### config.mk
export PLATFORM = ihp-sg13g2
export DESIGN_NAME = uart_rx_os_flat
export DESIGN_NICKNAME = d
export VERILOG_FILES = /design/src/rtl/uart_pkg.sv /design/src/rtl/uart_rx_os_if.sv /design/src/rtl/uart_os_tick.sv /design/src/rtl/uart_rx_os.sv /design/src/flat_wrapper.sv
export SDC_FILE = /design/constraint.sdc
export NUM_CORES = 1
export LEC_CHECK = 0
export ABC_AREA = 1
export BUFFER_PORTS_ARGS = -buffer_cell sg13g2_buf_2
export CELL_PAD_IN_SITES_DETAIL_PLACEMENT = 0
export CELL_PAD_IN_SITES_GLOBAL_PLACEMENT = 1
export CORE_MARGIN = 20
export CORE_UTILIZATION = 43
export CTS_BUF_LIST = sg13g2_buf_16
export CTS_CLUSTER_SIZE = 6
export DETAILED_ROUTE_END_ITERATION = 16
export PLACE_DENSITY_LB_ADDON = 0.1
export SLEW_MARGIN = 10
export SYNTH_ARGS = -nofsm -noshare
export SYNTH_HDL_FRONTEND = slang
export SYNTH_SLANG_ARGS = --single-unit
### constraint.sdc
create_clock -name clk -period 1.1 [get_ports clk]
set_input_delay 0.055 -clock clk [delete_from_list [all_inputs] [get_ports clk]]
set_output_delay 0.055 -clock clk [all_outputs]
set_load 0.05 [all_outputs]
### src/rtl/uart_pkg.sv
// Shared constants, encodings and helpers for the oversampling UART receiver.
package uart_pkg;

  localparam int unsigned OS_RATE    = 16;
  localparam int unsigned OS_CNT_W   = 4;
  localparam int unsigned SAMPLE_LO  = 7;
  localparam int unsigned SAMPLE_MID = 8;
  localparam int unsigned SAMPLE_HI  = 9;
  localparam int unsigned DATA_W     = 8;

  typedef enum logic [1:0] {
    PAR_SPACE = 2'b00,
    PAR_MARK  = 2'b01,
    PAR_EVEN  = 2'b10,
    PAR_ODD   = 2'b11
  } par_mode_e;

  typedef enum logic [2:0] {
    S_IDLE,
    S_START,
    S_DATA,
    S_PARITY,
    S_STOP,
    S_WAIT_HIGH
  } state_e;

  typedef struct packed {
    logic      data_size;
    logic      parity_en;
    par_mode_e parity_mode;
    logic      stop_bit_size;
  } cfg_t;

  // Parity bit value the transmitter should have sent for this word.
  function automatic logic parity_expected(input par_mode_e mode, input logic [DATA_W-1:0] word);
    logic p;
    case (mode)
      PAR_ODD:  p = ~(^word);
      PAR_EVEN: p = ^word;
      PAR_MARK: p = 1'b1;
      default:  p = 1'b0;
    endcase
    return p;
  endfunction

endpackage

### src/rtl/uart_rx_os_if.sv
// Serial line, frame configuration and received-word bus of the UART receiver.
interface uart_rx_os_if;
  logic       rx;
  logic       data_size;
  logic       parity_en;
  logic [1:0] parity_mode;
  logic       stop_bit_size;
  logic [7:0] data;
  logic       new_data;
  logic       err_parity;
  logic       err_frame;
  logic       busy;

  modport master (
    output rx, data_size, parity_en, parity_mode, stop_bit_size,
    input  data, new_data, err_parity, err_frame, busy
  );

  modport slave (
    input  rx, data_size, parity_en, parity_mode, stop_bit_size,
    output data, new_data, err_parity, err_frame, busy
  );
endinterface

### src/rtl/uart_os_tick.sv
// Oversample tick generator: one tick every OS_DIV clocks, realigned by restart.
module uart_os_tick #(
  parameter int unsigned OS_DIV = 54
) (
  input  logic clk,
  input  logic rst,
  input  logic restart,
  output logic tick
);

  localparam int unsigned CNT_W = (OS_DIV > 1) ? $clog2(OS_DIV) : 1;

  logic [CNT_W-1:0] cnt;
  logic             wrap_c;

  assign wrap_c = (cnt == CNT_W'(OS_DIV - 1));

  always_ff @(posedge clk) begin
    if (rst || restart) begin
      cnt  <= '0;
      tick <= 1'b0;
    end else begin
      tick <= wrap_c;
      cnt  <= wrap_c ? '0 : cnt + CNT_W'(1);
    end
  end

endmodule

### src/rtl/uart_rx_os.sv
// 16x oversampling UART receiver with 2-of-3 majority voting per bit,
// configurable word length, parity and stop bits.
module uart_rx_os
  import uart_pkg::*;
#(
  parameter int unsigned OS_DIV = 54
) (
  input logic         clk,
  input logic         rst,
  uart_rx_os_if.slave bus
);

  logic                rx_meta, rx_sync, rx_prev;
  logic                fall_c, restart_c, tick;
  state_e              state, state_nxt;
  logic [OS_CNT_W-1:0] os_cnt;
  logic [2:0]          bit_cnt;
  logic                s_lo, s_mid;
  cfg_t                cfg;
  logic [DATA_W-1:0]   shreg;
  logic                par_bit, stop_err;
  logic                maj_c, sample_c, bit_end_c, last_data_c, last_stop_c;
  logic                frame_done_c;
  logic [DATA_W-1:0]   word_c;

  // Synchronizer idles high so reset never looks like a start edge.
  always_ff @(posedge clk) begin
    if (rst) begin
      rx_meta <= 1'b1;
      rx_sync <= 1'b1;
      rx_prev <= 1'b1;
    end else begin
      rx_meta <= bus.rx;
      rx_sync <= rx_meta;
      rx_prev <= rx_sync;
    end
  end

  assign fall_c    = rx_prev & ~rx_sync;
  assign restart_c = (state == S_IDLE) && fall_c;

  uart_os_tick #(.OS_DIV(OS_DIV)) u_tick (
    .clk     (clk),
    .rst     (rst),
    .restart (restart_c),
    .tick    (tick)
  );

  assign maj_c        = (s_lo & s_mid) | (s_lo & rx_sync) | (s_mid & rx_sync);
  assign sample_c     = tick && (os_cnt == OS_CNT_W'(SAMPLE_HI));
  assign bit_end_c    = tick && (os_cnt == OS_CNT_W'(OS_RATE - 1));
  assign last_data_c  = (bit_cnt == (cfg.data_size ? 3'd7 : 3'd6));
  assign last_stop_c  = (bit_cnt == 3'(cfg.stop_bit_size));
  assign frame_done_c = (state == S_STOP) && sample_c && last_stop_c;
  assign word_c       = cfg.data_size ? shreg : {1'b0, shreg[DATA_W-2:0]};

  always_ff @(posedge clk) begin
    if (rst) state <= S_IDLE;
    else     state <= state_nxt;
  end

  always_comb begin
    state_nxt = state;
    case (state)
      S_IDLE:      if (fall_c) state_nxt = S_START;
      S_START: begin
        if (sample_c && maj_c) state_nxt = S_IDLE;
        else if (bit_end_c)    state_nxt = S_DATA;
      end
      S_DATA:      if (bit_end_c && last_data_c) state_nxt = cfg.parity_en ? S_PARITY : S_STOP;
      S_PARITY:    if (bit_end_c) state_nxt = S_STOP;
      S_STOP:      if (frame_done_c) state_nxt = rx_sync ? S_IDLE : S_WAIT_HIGH;
      S_WAIT_HIGH: if (rx_sync) state_nxt = S_IDLE;
      default:     state_nxt = S_IDLE;
    endcase
  end

  // Bit timing, majority samples and frame accumulation; config frozen per frame.
  always_ff @(posedge clk) begin
    if (rst) begin
      os_cnt   <= '0;
      bit_cnt  <= '0;
      s_lo     <= 1'b0;
      s_mid    <= 1'b0;
      cfg      <= '0;
      shreg    <= '0;
      par_bit  <= 1'b0;
      stop_err <= 1'b0;
    end else if (restart_c) begin
      os_cnt   <= '0;
      bit_cnt  <= '0;
      shreg    <= '0;
      stop_err <= 1'b0;
      cfg      <= '{data_size:     bus.data_size,
                    parity_en:     bus.parity_en,
                    parity_mode:   par_mode_e'(bus.parity_mode),
                    stop_bit_size: bus.stop_bit_size};
    end else if (tick && state != S_IDLE && state != S_WAIT_HIGH) begin
      os_cnt <= os_cnt + OS_CNT_W'(1);
      if (os_cnt == OS_CNT_W'(SAMPLE_LO))  s_lo  <= rx_sync;
      if (os_cnt == OS_CNT_W'(SAMPLE_MID)) s_mid <= rx_sync;
      if (sample_c) begin
        case (state)
          S_DATA:   shreg[bit_cnt] <= maj_c;
          S_PARITY: par_bit <= maj_c;
          S_STOP:   if (!maj_c) stop_err <= 1'b1;
          default:  ;
        endcase
      end
      if (bit_end_c)
        bit_cnt <= ((state == S_DATA && !last_data_c) || state == S_STOP) ? bit_cnt + 3'd1 : 3'd0;
    end
  end

  always_ff @(posedge clk) begin
    if (rst) begin
      bus.data       <= '0;
      bus.new_data   <= 1'b0;
      bus.err_parity <= 1'b0;
      bus.err_frame  <= 1'b0;
      bus.busy       <= 1'b0;
    end else begin
      bus.new_data <= frame_done_c;
      bus.busy     <= (state_nxt != S_IDLE);
      if (frame_done_c) begin
        bus.data       <= word_c;
        bus.err_parity <= cfg.parity_en & (par_bit != parity_expected(cfg.parity_mode, word_c));
        bus.err_frame  <= stop_err | ~maj_c;
      end
    end
  end

endmodule

### src/flat_wrapper.sv
// flat-port wrapper written by rule: the top's interface ports become plain ports
module uart_rx_os_flat import uart_pkg::*;
#(
  parameter int unsigned OS_DIV = 54
)
  (clk, rst, bus_rx, bus_data_size, bus_parity_en, bus_parity_mode, bus_stop_bit_size, bus_data, bus_new_data, bus_err_parity, bus_err_frame, bus_busy);
  uart_rx_os_if bus_i ();
  input logic clk;
  input logic rst;
  input wire logic [$bits(bus_i.rx)-1:0] bus_rx;
  input wire logic [$bits(bus_i.data_size)-1:0] bus_data_size;
  input wire logic [$bits(bus_i.parity_en)-1:0] bus_parity_en;
  input wire logic [$bits(bus_i.parity_mode)-1:0] bus_parity_mode;
  input wire logic [$bits(bus_i.stop_bit_size)-1:0] bus_stop_bit_size;
  output wire logic [$bits(bus_i.data)-1:0] bus_data;
  output wire logic [$bits(bus_i.new_data)-1:0] bus_new_data;
  output wire logic [$bits(bus_i.err_parity)-1:0] bus_err_parity;
  output wire logic [$bits(bus_i.err_frame)-1:0] bus_err_frame;
  output wire logic [$bits(bus_i.busy)-1:0] bus_busy;
  assign bus_i.rx = bus_rx;
  assign bus_i.data_size = bus_data_size;
  assign bus_i.parity_en = bus_parity_en;
  assign bus_i.parity_mode = bus_parity_mode;
  assign bus_i.stop_bit_size = bus_stop_bit_size;
  assign bus_data = bus_i.data;
  assign bus_new_data = bus_i.new_data;
  assign bus_err_parity = bus_i.err_parity;
  assign bus_err_frame = bus_i.err_frame;
  assign bus_busy = bus_i.busy;
  uart_rx_os #(.OS_DIV(OS_DIV)) u_core (.clk(clk), .rst(rst), .bus(bus_i));
endmodule
==> results.json, run 1 <==
{
  "start_util": 0.452,
  "combPwrFrac": 0.027,
  "ant_nets": 0,
  "ys_top_cells_by_count": "49 x dfrbpq_1, 40 x inv_1, 36 x a21oi_1, 36 x nand2_1, 25 x nor2_1",
  "cts-htree-levels": 3,
  "critPathRequiredTime_ns": 1.14,
  "ys_dominant_reg_cell": "dfrbpq_1",
  "clkSlewWorstSetupHoldPaths_ns": 0.02,
  "die-area_mm2": 0.0204,
  "pwr-share-seq": 0.567,
  "die_w_um": 143,
  "crit_chain": "inv_4, nand2_2, nor3_2, nand2_2, nor3_2, inv_1, nor4_1, nor3_2",
  "p_switching_w": 0.000635,
  "ys_seq_elements": 49,
  "rsz0062_at_grt": "true",
  "leakagePower_nw": 269,
  "hp-class": "input pin to flop",
  "setup_tns_ns": -0.0923,
  "gp_congestion": 0.456,
  "setup_violations": 7,
  "violations": "negative setup slack",
  "antenna_found_initial": 0,
  "fmax_mhz": 883,
  "drv_fanout": 0,
  "yosysMostFrequentCell": "dfrbpq_1",
  "layout.nets": 452,
  "fin_hold_ws_ns": 0.0549,
  "synthesis.area_mm2": 0.00456,
  "numCtsBuffers": 9,
  "power.internal_w": 0.00369,
  "clk_latency_ns": 0.16,
  "reg2reg_from": "u_core.os_cnt[2]",
  "metal2_length_mm": 4.25,
  "top_level_ports": 20,
  "core_mm2": 0.0101,
  "r2r_setup_slack_ns": -0.03,
  "crit_path_end_kind": "flop",
  "skew_ns": 0.00270,
  "grt_pass1_wl_mm": 12.1,
  "cts_root_buffer": "buf_16",
  "first_pass_iters": 4,
  "via_per_inst": 4.99,
  "clk_path_buf_depth": 2,
  "critical_path.max_stage_delay_ns": 0.19,
  "fin_ws_ns": -0.0326,
  "critPathSlowestCell": "dfrbpq_2",
  "wl_metal4_um": 273,
  "die_h_um": 143,
  "finalWirelength_mm": 7.77,
  "ys_warn_count": 1,
  "fin_util": 0.629,
  "syn_inst": 298,
  "grt_pass1_vias": 2182,
  "r2r-end": "u_core.shreg[0]",
  "rows": 26,
  "synthToLayoutAreaGrowth_pct": 39.4,
  "vias": 2239,
  "path_max_fanout": 4,
  "avgSynthCellArea_um2": 15.3,
  "critPathLaunchType": "flop",
  "hp-start": "bus_rx",
  "critPathArrivalTime_ns": 1.17,
  "wl_per_cell_um": 17.3,
  "synth_area_leaders": "dfrbpq_1 53%, a21oi_1 7.2%, nand2_1 5.7%, inv_1 4.8%, o21ai_1 4.6%",
  "drt-initial-drc-count": 59,
  "finalHoldViolCount": 0,
  "slew_headroom": 0.912,
  "synth_top_cell_area_share": 0.526,
  "clkSinkCount": 49,
  "r2r_cells": 8,
  "power.share.switching": 0.147,
  "hold_end": "u_core.rx_meta",
  "worst_pin_slew_ns": 0.220,
  "diodes": 0,
  "max_cap_violations": 0,
  "clkPwrFrac": 0.406,
  "hold-path-cell-count": 2,
  "min_period_ns": 1.13,
  "port_buffers": 19,
  "total_power_w": 0.00432,
  "synth_largest_area_cell": "dfrbpq_1",
  "vdd.ir_drop.worst_uv": 10300,
  "ys_types": 27,
  "grt_max_degree": 9,
  "critPathKind": "flop to flop",
  "fin_crit_sh": 1.03,
  "status": "complete, but fails checks",
  "dr_wl_metal3_mm": 3.24,
  "hold_buffers": 0,
  "n_tap_cell": 0,
  "power.density_mw_per_mm2": 680,
  "cts_tree": "built",
  "dp_hpwl_mm": 5.67,
  "synth-seq-area-share": 0.526,
  "gr-usage-all-layers": 0.0533,
  "cpMostUsedCell": "nor3_2",
  "placed_cells": 415,
  "grt_overflow": 0,
  "slew_violations": 0,
  "drive_gt1_frac": 0.254,
  "drc": 0,
  "fin_cells": 449
}
routing by layer:
metal   vias to the layer above  part of all wire  GRT usage
Metal5                        -                 0          0
Metal2                      941              0.55      0.133
Metal4                        0             0.035    0.00185
Metal1                     1258                 -          -
Metal3                       40              0.42     0.0840
power groups by stage:
stage	clock network, W	registers (W)	logic (W)
2_1_floorplan	0	0.00246	0.0000680
3_3_place_gp	0	0.00246	0.000110
3_5_place_dp	0	0.00246	0.000110
4_1_cts	0.00180	0.00245	0.000111
5_1_grt	0.00186	0.00245	0.000133
6_report	0.00176	0.00245	0.000116
stage by stage:
step                cell area, um2  worst slack, ns
floorplan                     4910           0.0204
global placement              5460          -0.0532
detailed placement            5460          -0.0326
CTS                           6020         -0.00929
global route                  6350          -0.0934
finish                        6350          -0.0326
critical path: cells and delay by family (launching register included):
family	cells	cell delay [ns]
flip-flops	1	0.19
AND/OR/NAND/NOR	6	0.71
buffers and inverters	2	0.11
what timing repair did:
item                       in CTS  in global routing
pin swaps                       5                 16
setup endpoints to repair       9                 33
gates resized for setup        12                 49
cloned                          0                  0
setup buffers                   8                 11
placed cells by master (no fill, tap or decap), types with 2 or more instances in the layout:
cell type	Yosys	final
buf_1	4	56
buf_4	0	6
inv_4	1	2
inv_2	4	5
o21ai_1	23	23
nor2_1	25	17
buf_16	0	9
buf_2	0	24
inv_1	40	44
nand2_1	36	28
nand2_2	8	16
nand4_1	5	5
xnor2_1	5	5
nand3_1	13	13
dfrbpq_2	0	9
a21oi_2	1	8
buf_8	2	7
nor2_2	3	11
dfrbpq_1	49	40
tiehi	1	49
a21oi_1	36	29
nor3_2	6	13
nor2b_1	4	4
and2_1	2	2
nor3_1	15	8
nand2b_1	6	5
xor2_1	4	4
how the worst max path moves through the flow:
| stage | from | end | slack, ns | cells past startpoint |
|---|---|---|---|---|
| floorplan | u_core.os_cnt[3] | u_core.bus.busy | 0.02 | 9 |
| global placement | u_core.u_tick.tick | u_core.bus.err_parity | -0.05 | 8 |
| detailed placement | u_core.u_tick.tick | u_core.bus.err_parity | -0.03 | 8 |
| CTS | u_core.state[0] | u_core.s_lo | -0.009 | 12 |
| global route | u_core.os_cnt[2] | u_core.shreg[0] | -0.09 | 8 |
| finish | u_core.os_cnt[2] | u_core.shreg[0] | -0.03 | 8 |
area by class of cell:
cell class	instances	area (um2)
Clock buffer	9	408
Clock inverter	7	38.1
Fill cell	540	3740
Inverter	45	278
Multi-Input combinational cell	197	1980
Sequential cell	49	2420
Tie cell	49	356
Timing Repair Buffer	93	876
state kept, by name (all words and copies together), names as in the netlist, 3 cells and up:
| name | cells |
|---|---|
| u_core.state | 3 |
| u_core.shreg | 8 |
| u_core.cfg | 5 |
| u_core.u_tick.cnt | 6 |
| u_core.os_cnt | 4 |
| u_core.bus.data | 8 |
| u_core.bit_cnt | 3 |
logic make-up after synthesis:
family,after synthesis,share of synthesized area
buf+inv,51,0.0732
compound gates,60,0.121
flops,49,0.526
xor+xnor,9,0.0287
other cells,1,0.00159
simple gates,128,0.250
(Power assumes the default switching activity.)
==> run 2, diff against run 1 <==
--- a/config.mk
+++ b/config.mk
@@ -14,7 +14,7 @@
 export CTS_BUF_LIST = sg13g2_buf_16
 export CTS_CLUSTER_SIZE = 6
 export DETAILED_ROUTE_END_ITERATION = 16
-export PLACE_DENSITY_LB_ADDON = 0.1
+export PLACE_DENSITY = 0.75
 export SLEW_MARGIN = 10
 export SYNTH_ARGS = -nofsm -noshare
 export SYNTH_HDL_FRONTEND = slang
==> constraint.sdc (replaced) <==
create_clock -name clk -period 1 [get_ports clk]
set_input_delay 0.05 -clock clk [delete_from_list [all_inputs] [get_ports clk]]
set_output_delay 0.05 -clock clk [all_outputs]
set_load 0.05 [all_outputs]
==> run 2 against run 1 <==
- routed wire length up 12%
- flip-flop and latch count did not move
- non-clock buffer count grew 23
- clock power is 9.7% higher
- global-route usage rose by 0.63 points
- the flow still finishes with violations (negative setup slack)
- via count is 5.2% higher
- first-iteration DRC count rose by 61%
- largest cell class unchanged
==> results.json, run 2 (synthesis gave the netlist of run 1 again) <==
{
  "path_max_fanout": 4,
  "vias": 2356,
  "drc": 0,
  "hp-class": "input pin to flop",
  "cts_root_buffer": "buf_16",
  "grt_overflow": 0,
  "fin_hold_ws_ns": 0.0503,
  "die-area_mm2": 0.0204,
  "gr-usage-all-layers": 0.0596,
  "grt_pass1_wl_mm": 13.8,
  "clk_latency_ns": 0.16,
  "critPathLaunchType": "flop",
  "clkSlewWorstSetupHoldPaths_ns": 0.02,
  "slew_headroom": 0.898,
  "drive_gt1_frac": 0.297,
  "n_tap_cell": 0,
  "fin_ws_ns": -0.168,
  "max_cap_violations": 0,
  "crit_chain": "buf_1, nor3_2, nor2_2, nand2_2, nor3_2, buf_1, inv_2, nor4_2, nor3_2",
  "wl_per_cell_um": 18.4,
  "cpMostUsedCell": "nor3_2",
  "port_buffers": 19,
  "drt-initial-drc-count": 95,
  "fmax_mhz": 856,
  "multi_input_area_mm2": 0.00204,
  "via_per_inst": 4.99,
  "cts_tree": "built",
  "vdd.ir_drop.worst_uv": 9340,
  "fill_cells": 541,
  "finalHoldViolCount": 0,
  "worst_pin_slew_ns": 0.255,
  "drv_fanout": 0,
  "fin_crit_sh": 1.17,
  "synthToLayoutAreaGrowth_pct": 46.0,
  "slew_violations": 0,
  "hold_buffers": 0,
  "final_cell_mix": "70 x buf_1, 49 x tiehi, 40 x inv_1, 38 x dfrbpq_1, 33 x buf_2",
  "gp_congestion": 0.456,
  "layout.nets": 475,
  "power.density_mw_per_mm2": 718,
  "dp_hpwl_mm": 6.20,
  "layout_commonest_cell": "buf_1",
  "die_h_um": 143,
  "clk_path_buf_depth": 2,
  "numCtsBuffers": 9,
  "core_mm2": 0.0101,
  "top_level_ports": 20,
  "regArea_mm2": 0.00242,
  "die_w_um": 143,
  "dp_slack_ns": -0.146,
  "violations": "negative setup slack",
  "critical_path.max_stage_delay_ns": 0.21,
  "critPathSlowestCell": "dfrbpq_2",
  "critPathArrivalTime_ns": 1.21,
  "start_util": 0.452,
  "skew_ns": 0.00280,
  "ant_nets": 0,
  "min_period_ns": 1.17,
  "grt_pass1_vias": 2415,
  "cts-htree-levels": 3,
  "grt_max_degree": 9,
  "first_pass_iters": 4,
  "setup_violations": 45,
  "finalWirelength_mm": 8.70,
  "diodes": 0,
  "critPathKind": "flop to flop",
  "clkSinkCount": 49,
  "rsz0062_at_grt": "true",
  "place_area_mm2": 0.00561,
  "final_area_mm2": 0.00666,
  "rows": 26,
  "status": "complete, but fails checks",
  "reg_top3": "u_core.bus.data: 8 flops, u_core.shreg: 8 flops, u_core.u_tick.cnt: 6 flops",
  "fin_util": 0.659,
  "critPathRequiredTime_ns": 1.04,
  "antenna_found_initial": 0,
  "leakagePower_nw": 251,
  "crit_path_end_kind": "flop"
}
run 2: cell types whose count changed in the layout (fill, tap and decap cells not counted), moves of 3 or more:
cell    delta
inv_1      -4
nor2_1     -4
inv_2      +3
buf_2      +9
nor2_2     +4
buf_4      -3
buf_1     +14
run 2: final timing paths:
path                     end  slack (ns)  depth (start not counted)             from
max reg2reg  u_core.shreg[2]       -0.17                          9  u_core.state[0]
min           u_core.rx_meta        0.05                          2           bus_rx
min reg2reg   u_core.rx_sync        0.27                          1   u_core.rx_meta
max          u_core.shreg[2]       -0.17                          9  u_core.state[0]
run 2: cell type report:
cell class,count,share of cell area
inverter,45,0.0433
clock inverter,7,0.00572
timing repair buffer,116,0.167
sequential,49,0.364
tie,49,0.0534
multi-input combinational,197,0.306
clock buffer,9,0.0613
run 2: metrics by stage:
| step | total power [W] | std cells | setup TNS (ns) |
|---|---|---|---|
| final | 0.00478 | 472 | -2.98 |
| after global routing | 0.00489 | 472 | -6.37 |
| after CTS | 0.00478 | 476 | -1.75 |
| after detailed placement | 0.00284 | 432 | -1.99 |
| after global placement | 0.00284 | 432 | -1.66 |
| after floorplan | 0.00279 | 346 | -0.277 |
run 2: where the power goes:
part	switching (W)	internal [W]
Clock	0.000602	0.00133
Combinational	0.0000930	0.0000612
Sequential	0.0000133	0.00268
run 2: what timing repair did:
item	4_1_cts	5_1_grt
setup buffers	28	7
pin swaps	13	19
resized for setup	33	54
setup endpoints to repair	31	46
run 2: critical path: cells and delay by family (launching register included):
kind	cells	cell delay (ns)
buffers and inverters	3	0.26
flip-flops	1	0.21
AND/OR/NAND/NOR	6	0.59
run 2: layer usage:
metal	GRT usage	wire, um
Metal2	0.160	4990
Metal3	0.0868	3350
Metal4	0.00116	360
Metal5	0	0
==> run 3, diff against run 2 <==
--- a/config.mk
+++ b/config.mk
@@ -7,14 +7,14 @@
 export LEC_CHECK = 0
 export ABC_AREA = 1
 export BUFFER_PORTS_ARGS = -buffer_cell sg13g2_buf_2
-export CELL_PAD_IN_SITES_DETAIL_PLACEMENT = 0
-export CELL_PAD_IN_SITES_GLOBAL_PLACEMENT = 1
+export CELL_PAD_IN_SITES_DETAIL_PLACEMENT = 1
+export CELL_PAD_IN_SITES_GLOBAL_PLACEMENT = 2
 export CORE_MARGIN = 20
-export CORE_UTILIZATION = 43
+export CORE_UTILIZATION = 35
 export CTS_BUF_LIST = sg13g2_buf_16
 export CTS_CLUSTER_SIZE = 6
 export DETAILED_ROUTE_END_ITERATION = 16
-export PLACE_DENSITY = 0.75
+export PLACE_DENSITY = 0.73
 export SLEW_MARGIN = 10
 export SYNTH_ARGS = -nofsm -noshare
 export SYNTH_HDL_FRONTEND = slang
==> run 3 against run 2 <==
- the run still ends with negative setup slack unresolved
- cell count rose by 2.3%
- sequential share of layout area rose by 0.15 points
- sequential power barely moved
- hold slack got worse by 0.0020 ns
- routed wire length rose by 7.1%
- clock power barely moved
- register-to-register slack improved by 0.02 ns
- clock-buffer cell count did not move
- total power fell by 0.14%
- core utilization fell by 13 points
- worst setup slack improved by 0.019 ns
- non-clock buffer count rose by 11
- largest power group unchanged
- highest routed layer unchanged
==> results.json, run 3 (synthesis gave the netlist of run 1 again) <==
{
  "path_max_fanout": 4,
  "crit_chain": "buf_1, nand2_2, nand2_2, nor2_2, nand2_2, nor3_2, nand3_1, o21ai_1, a21oi_2",
  "reg2reg_from": "u_core.state[2]",
  "fin_crit_sh": 1.15,
  "gp_congestion": 0.461,
  "layout.nets": 486,
  "cpMostUsedCell": "nand2_2",
  "clkSinkCount": 49,
  "numCtsBuffers": 9,
  "port_buffers": 19,
  "grt_overflow": 0,
  "crit_family": "simple AND/OR/NAND/NOR gates",
  "die-area_mm2": 0.0238,
  "min_period_ns": 1.15,
  "vdd.ir_drop.worst_uv": 11200,
  "fmax_mhz": 870,
  "status": "complete, but fails checks",
  "via_per_inst": 4.91,
  "vias": 2373,
  "hold_buffers": 0,
  "final_cell_mix": "82 x buf_1, 49 x tiehi, 41 x inv_1, 41 x dfrbpq_1, 34 x buf_2",
  "gr-usage-all-layers": 0.0532,
  "die_w_um": 154,
  "drt-initial-drc-count": 47,
  "critPathArrivalTime_ns": 1.19,
  "placed_cells": 443,
  "violations": "negative setup slack",
  "finalHoldViolCount": 0,
  "clk_path_buf_depth": 2,
  "r2r_cells": 9,
  "rsz0062_at_grt": "true",
  "dp_hpwl_mm": 6.90,
  "hp-start": "bus_rx",
  "crit_path_end_kind": "flop",
  "ant_nets": 0,
  "grt_pass1_vias": 2467,
  "crit_buf_inv": 1,
  "synthToLayoutAreaGrowth_pct": 45.1,
  "metal2_length_mm": 5.54,
  "critPathKind": "flop to flop",
  "setup_violations": 37,
  "hold_end": "u_core.rx_meta",
  "layout_commonest_cell": "buf_1",
  "wl_metal4_um": 52,
  "hold-path-cell-count": 2,
  "hp-class": "input pin to flop",
  "max_cap_violations": 0,
  "slew_violations": 0,
  "critPathLaunchType": "flop",
  "finalWirelength_mm": 9.32,
  "r2r_setup_slack_ns": -0.15,
  "r2r-end": "u_core.shreg[4]",
  "critical_path.max_stage_delay_ns": 0.19,
  "drive_gt1_frac": 0.259,
  "fin_cells": 483,
  "fin_ws_ns": -0.149,
  "die_h_um": 154,
  "start_util": 0.366,
  "top_level_ports": 20,
  "worst_pin_slew_ns": 0.186,
  "wl_per_cell_um": 19.3,
  "critPathRequiredTime_ns": 1.04,
  "antenna_found_initial": 0,
  "reg_top3": "u_core.bus.data: 8 flops, u_core.shreg: 8 flops, u_core.u_tick.cnt: 6 flops",
  "grt_pass1_wl_mm": 14.5,
  "first_pass_iters": 4,
  "dr_wl_metal3_mm": 3.73,
  "cts_root_buffer": "buf_16",
  "cts_tree": "built",
  "cts-htree-levels": 3,
  "rows": 29,
  "skew_ns": 0.00200,
  "grt_max_degree": 9,
  "drc": 0,
  "clkSlewWorstSetupHoldPaths_ns": 0.02,
  "drv_fanout": 0,
  "leakagePower_nw": 352,
  "core_mm2": 0.0125,
  "setup_tns_ns": -2.85,
  "diodes": 0,
  "clk_latency_ns": 0.16,
  "slew_headroom": 0.926,
  "n_tap_cell": 0,
  "power.density_mw_per_mm2": 721,
  "critPathSlowestCell": "dfrbpq_1"
}
## run 3: changes by cell type in the layout (fill, tap and decap cells not counted), sizes merged
cell,delta
buf,+11
## run 3: worst register-to-register path: stages, from the launching register on
cell	delay (ns)
dfrbpq_1	0.19
buf_1	0.09
nand2_2	0.05
nand2_2	0.05
nor2_2	0.09
nand2_2	0.10
nor3_2	0.14
nand3_1	0.14
o21ai_1	0.14
a21oi_2	0.04
## run 3: timing repair
item | in CTS | in global routing
gates cloned | 0 | 0
gates resized for setup | 40 | 24
setup buffers | 15 | 13
pin swaps | 12 | 19
hold endpoints to repair | 0 | 0
endpoints found under the setup margin | 46 | 46
## run 3: how the worst max path moves through the flow
stage	cells after the start	slack, ns	to	from
2_1_floorplan	9	-0.08	u_core.bus.busy	u_core.u_tick.tick
3_5_place_dp	9	-0.17	u_core.bit_cnt[2]	u_core.os_cnt[0]
3_3_place_gp	10	-0.11	u_core.s_lo	u_core.state[1]
4_1_cts	8	-0.11	u_core.shreg[6]	u_core.state[1]
6_report	9	-0.15	u_core.shreg[4]	u_core.state[2]
5_1_grt	9	-0.26	u_core.shreg[4]	u_core.state[2]
## run 3: routing by layer
layer   GRT usage  part of all wire
Metal2      0.140              0.59
Metal3     0.0797              0.40
Metal4          0            0.0056
Metal5          0                 0
## run 3: layout make-up
class | count | area (um2)
timing repair buffer | 127 | 1140
multi-input combinational | 197 | 1980
clock buffer | 9 | 408
clock inverter | 7 | 38.1
tie | 49 | 356
fill | 906 | 5860
sequential | 49 | 2410
inverter | 45 | 283
## run 3: where the power goes
part	total, W	switching [W]	internal, W
Sequential	0.00269	0.0000123	0.00268
Combinational	0.000137	0.0000897	0.0000472
Clock	0.00194	0.000614	0.00133
## run 3: stage by stage
stage / util / hold WS (ns) / cell area, um2 / power, W / setup slack, ns
global placement: 0.454 / 0.213 / 5660 / 0.00284 / -0.112
global route: 0.530 / 0.0360 / 6620 / 0.00491 / -0.262
detailed placement: 0.454 / 0.214 / 5660 / 0.00284 / -0.175
floorplan: - / 0.103 / 4920 / 0.00279 / -0.0782
finish: 0.530 / 0.0483 / 6620 / 0.00477 / -0.149
CTS: 0.515 / 0.0356 / 6420 / 0.00481 / -0.109
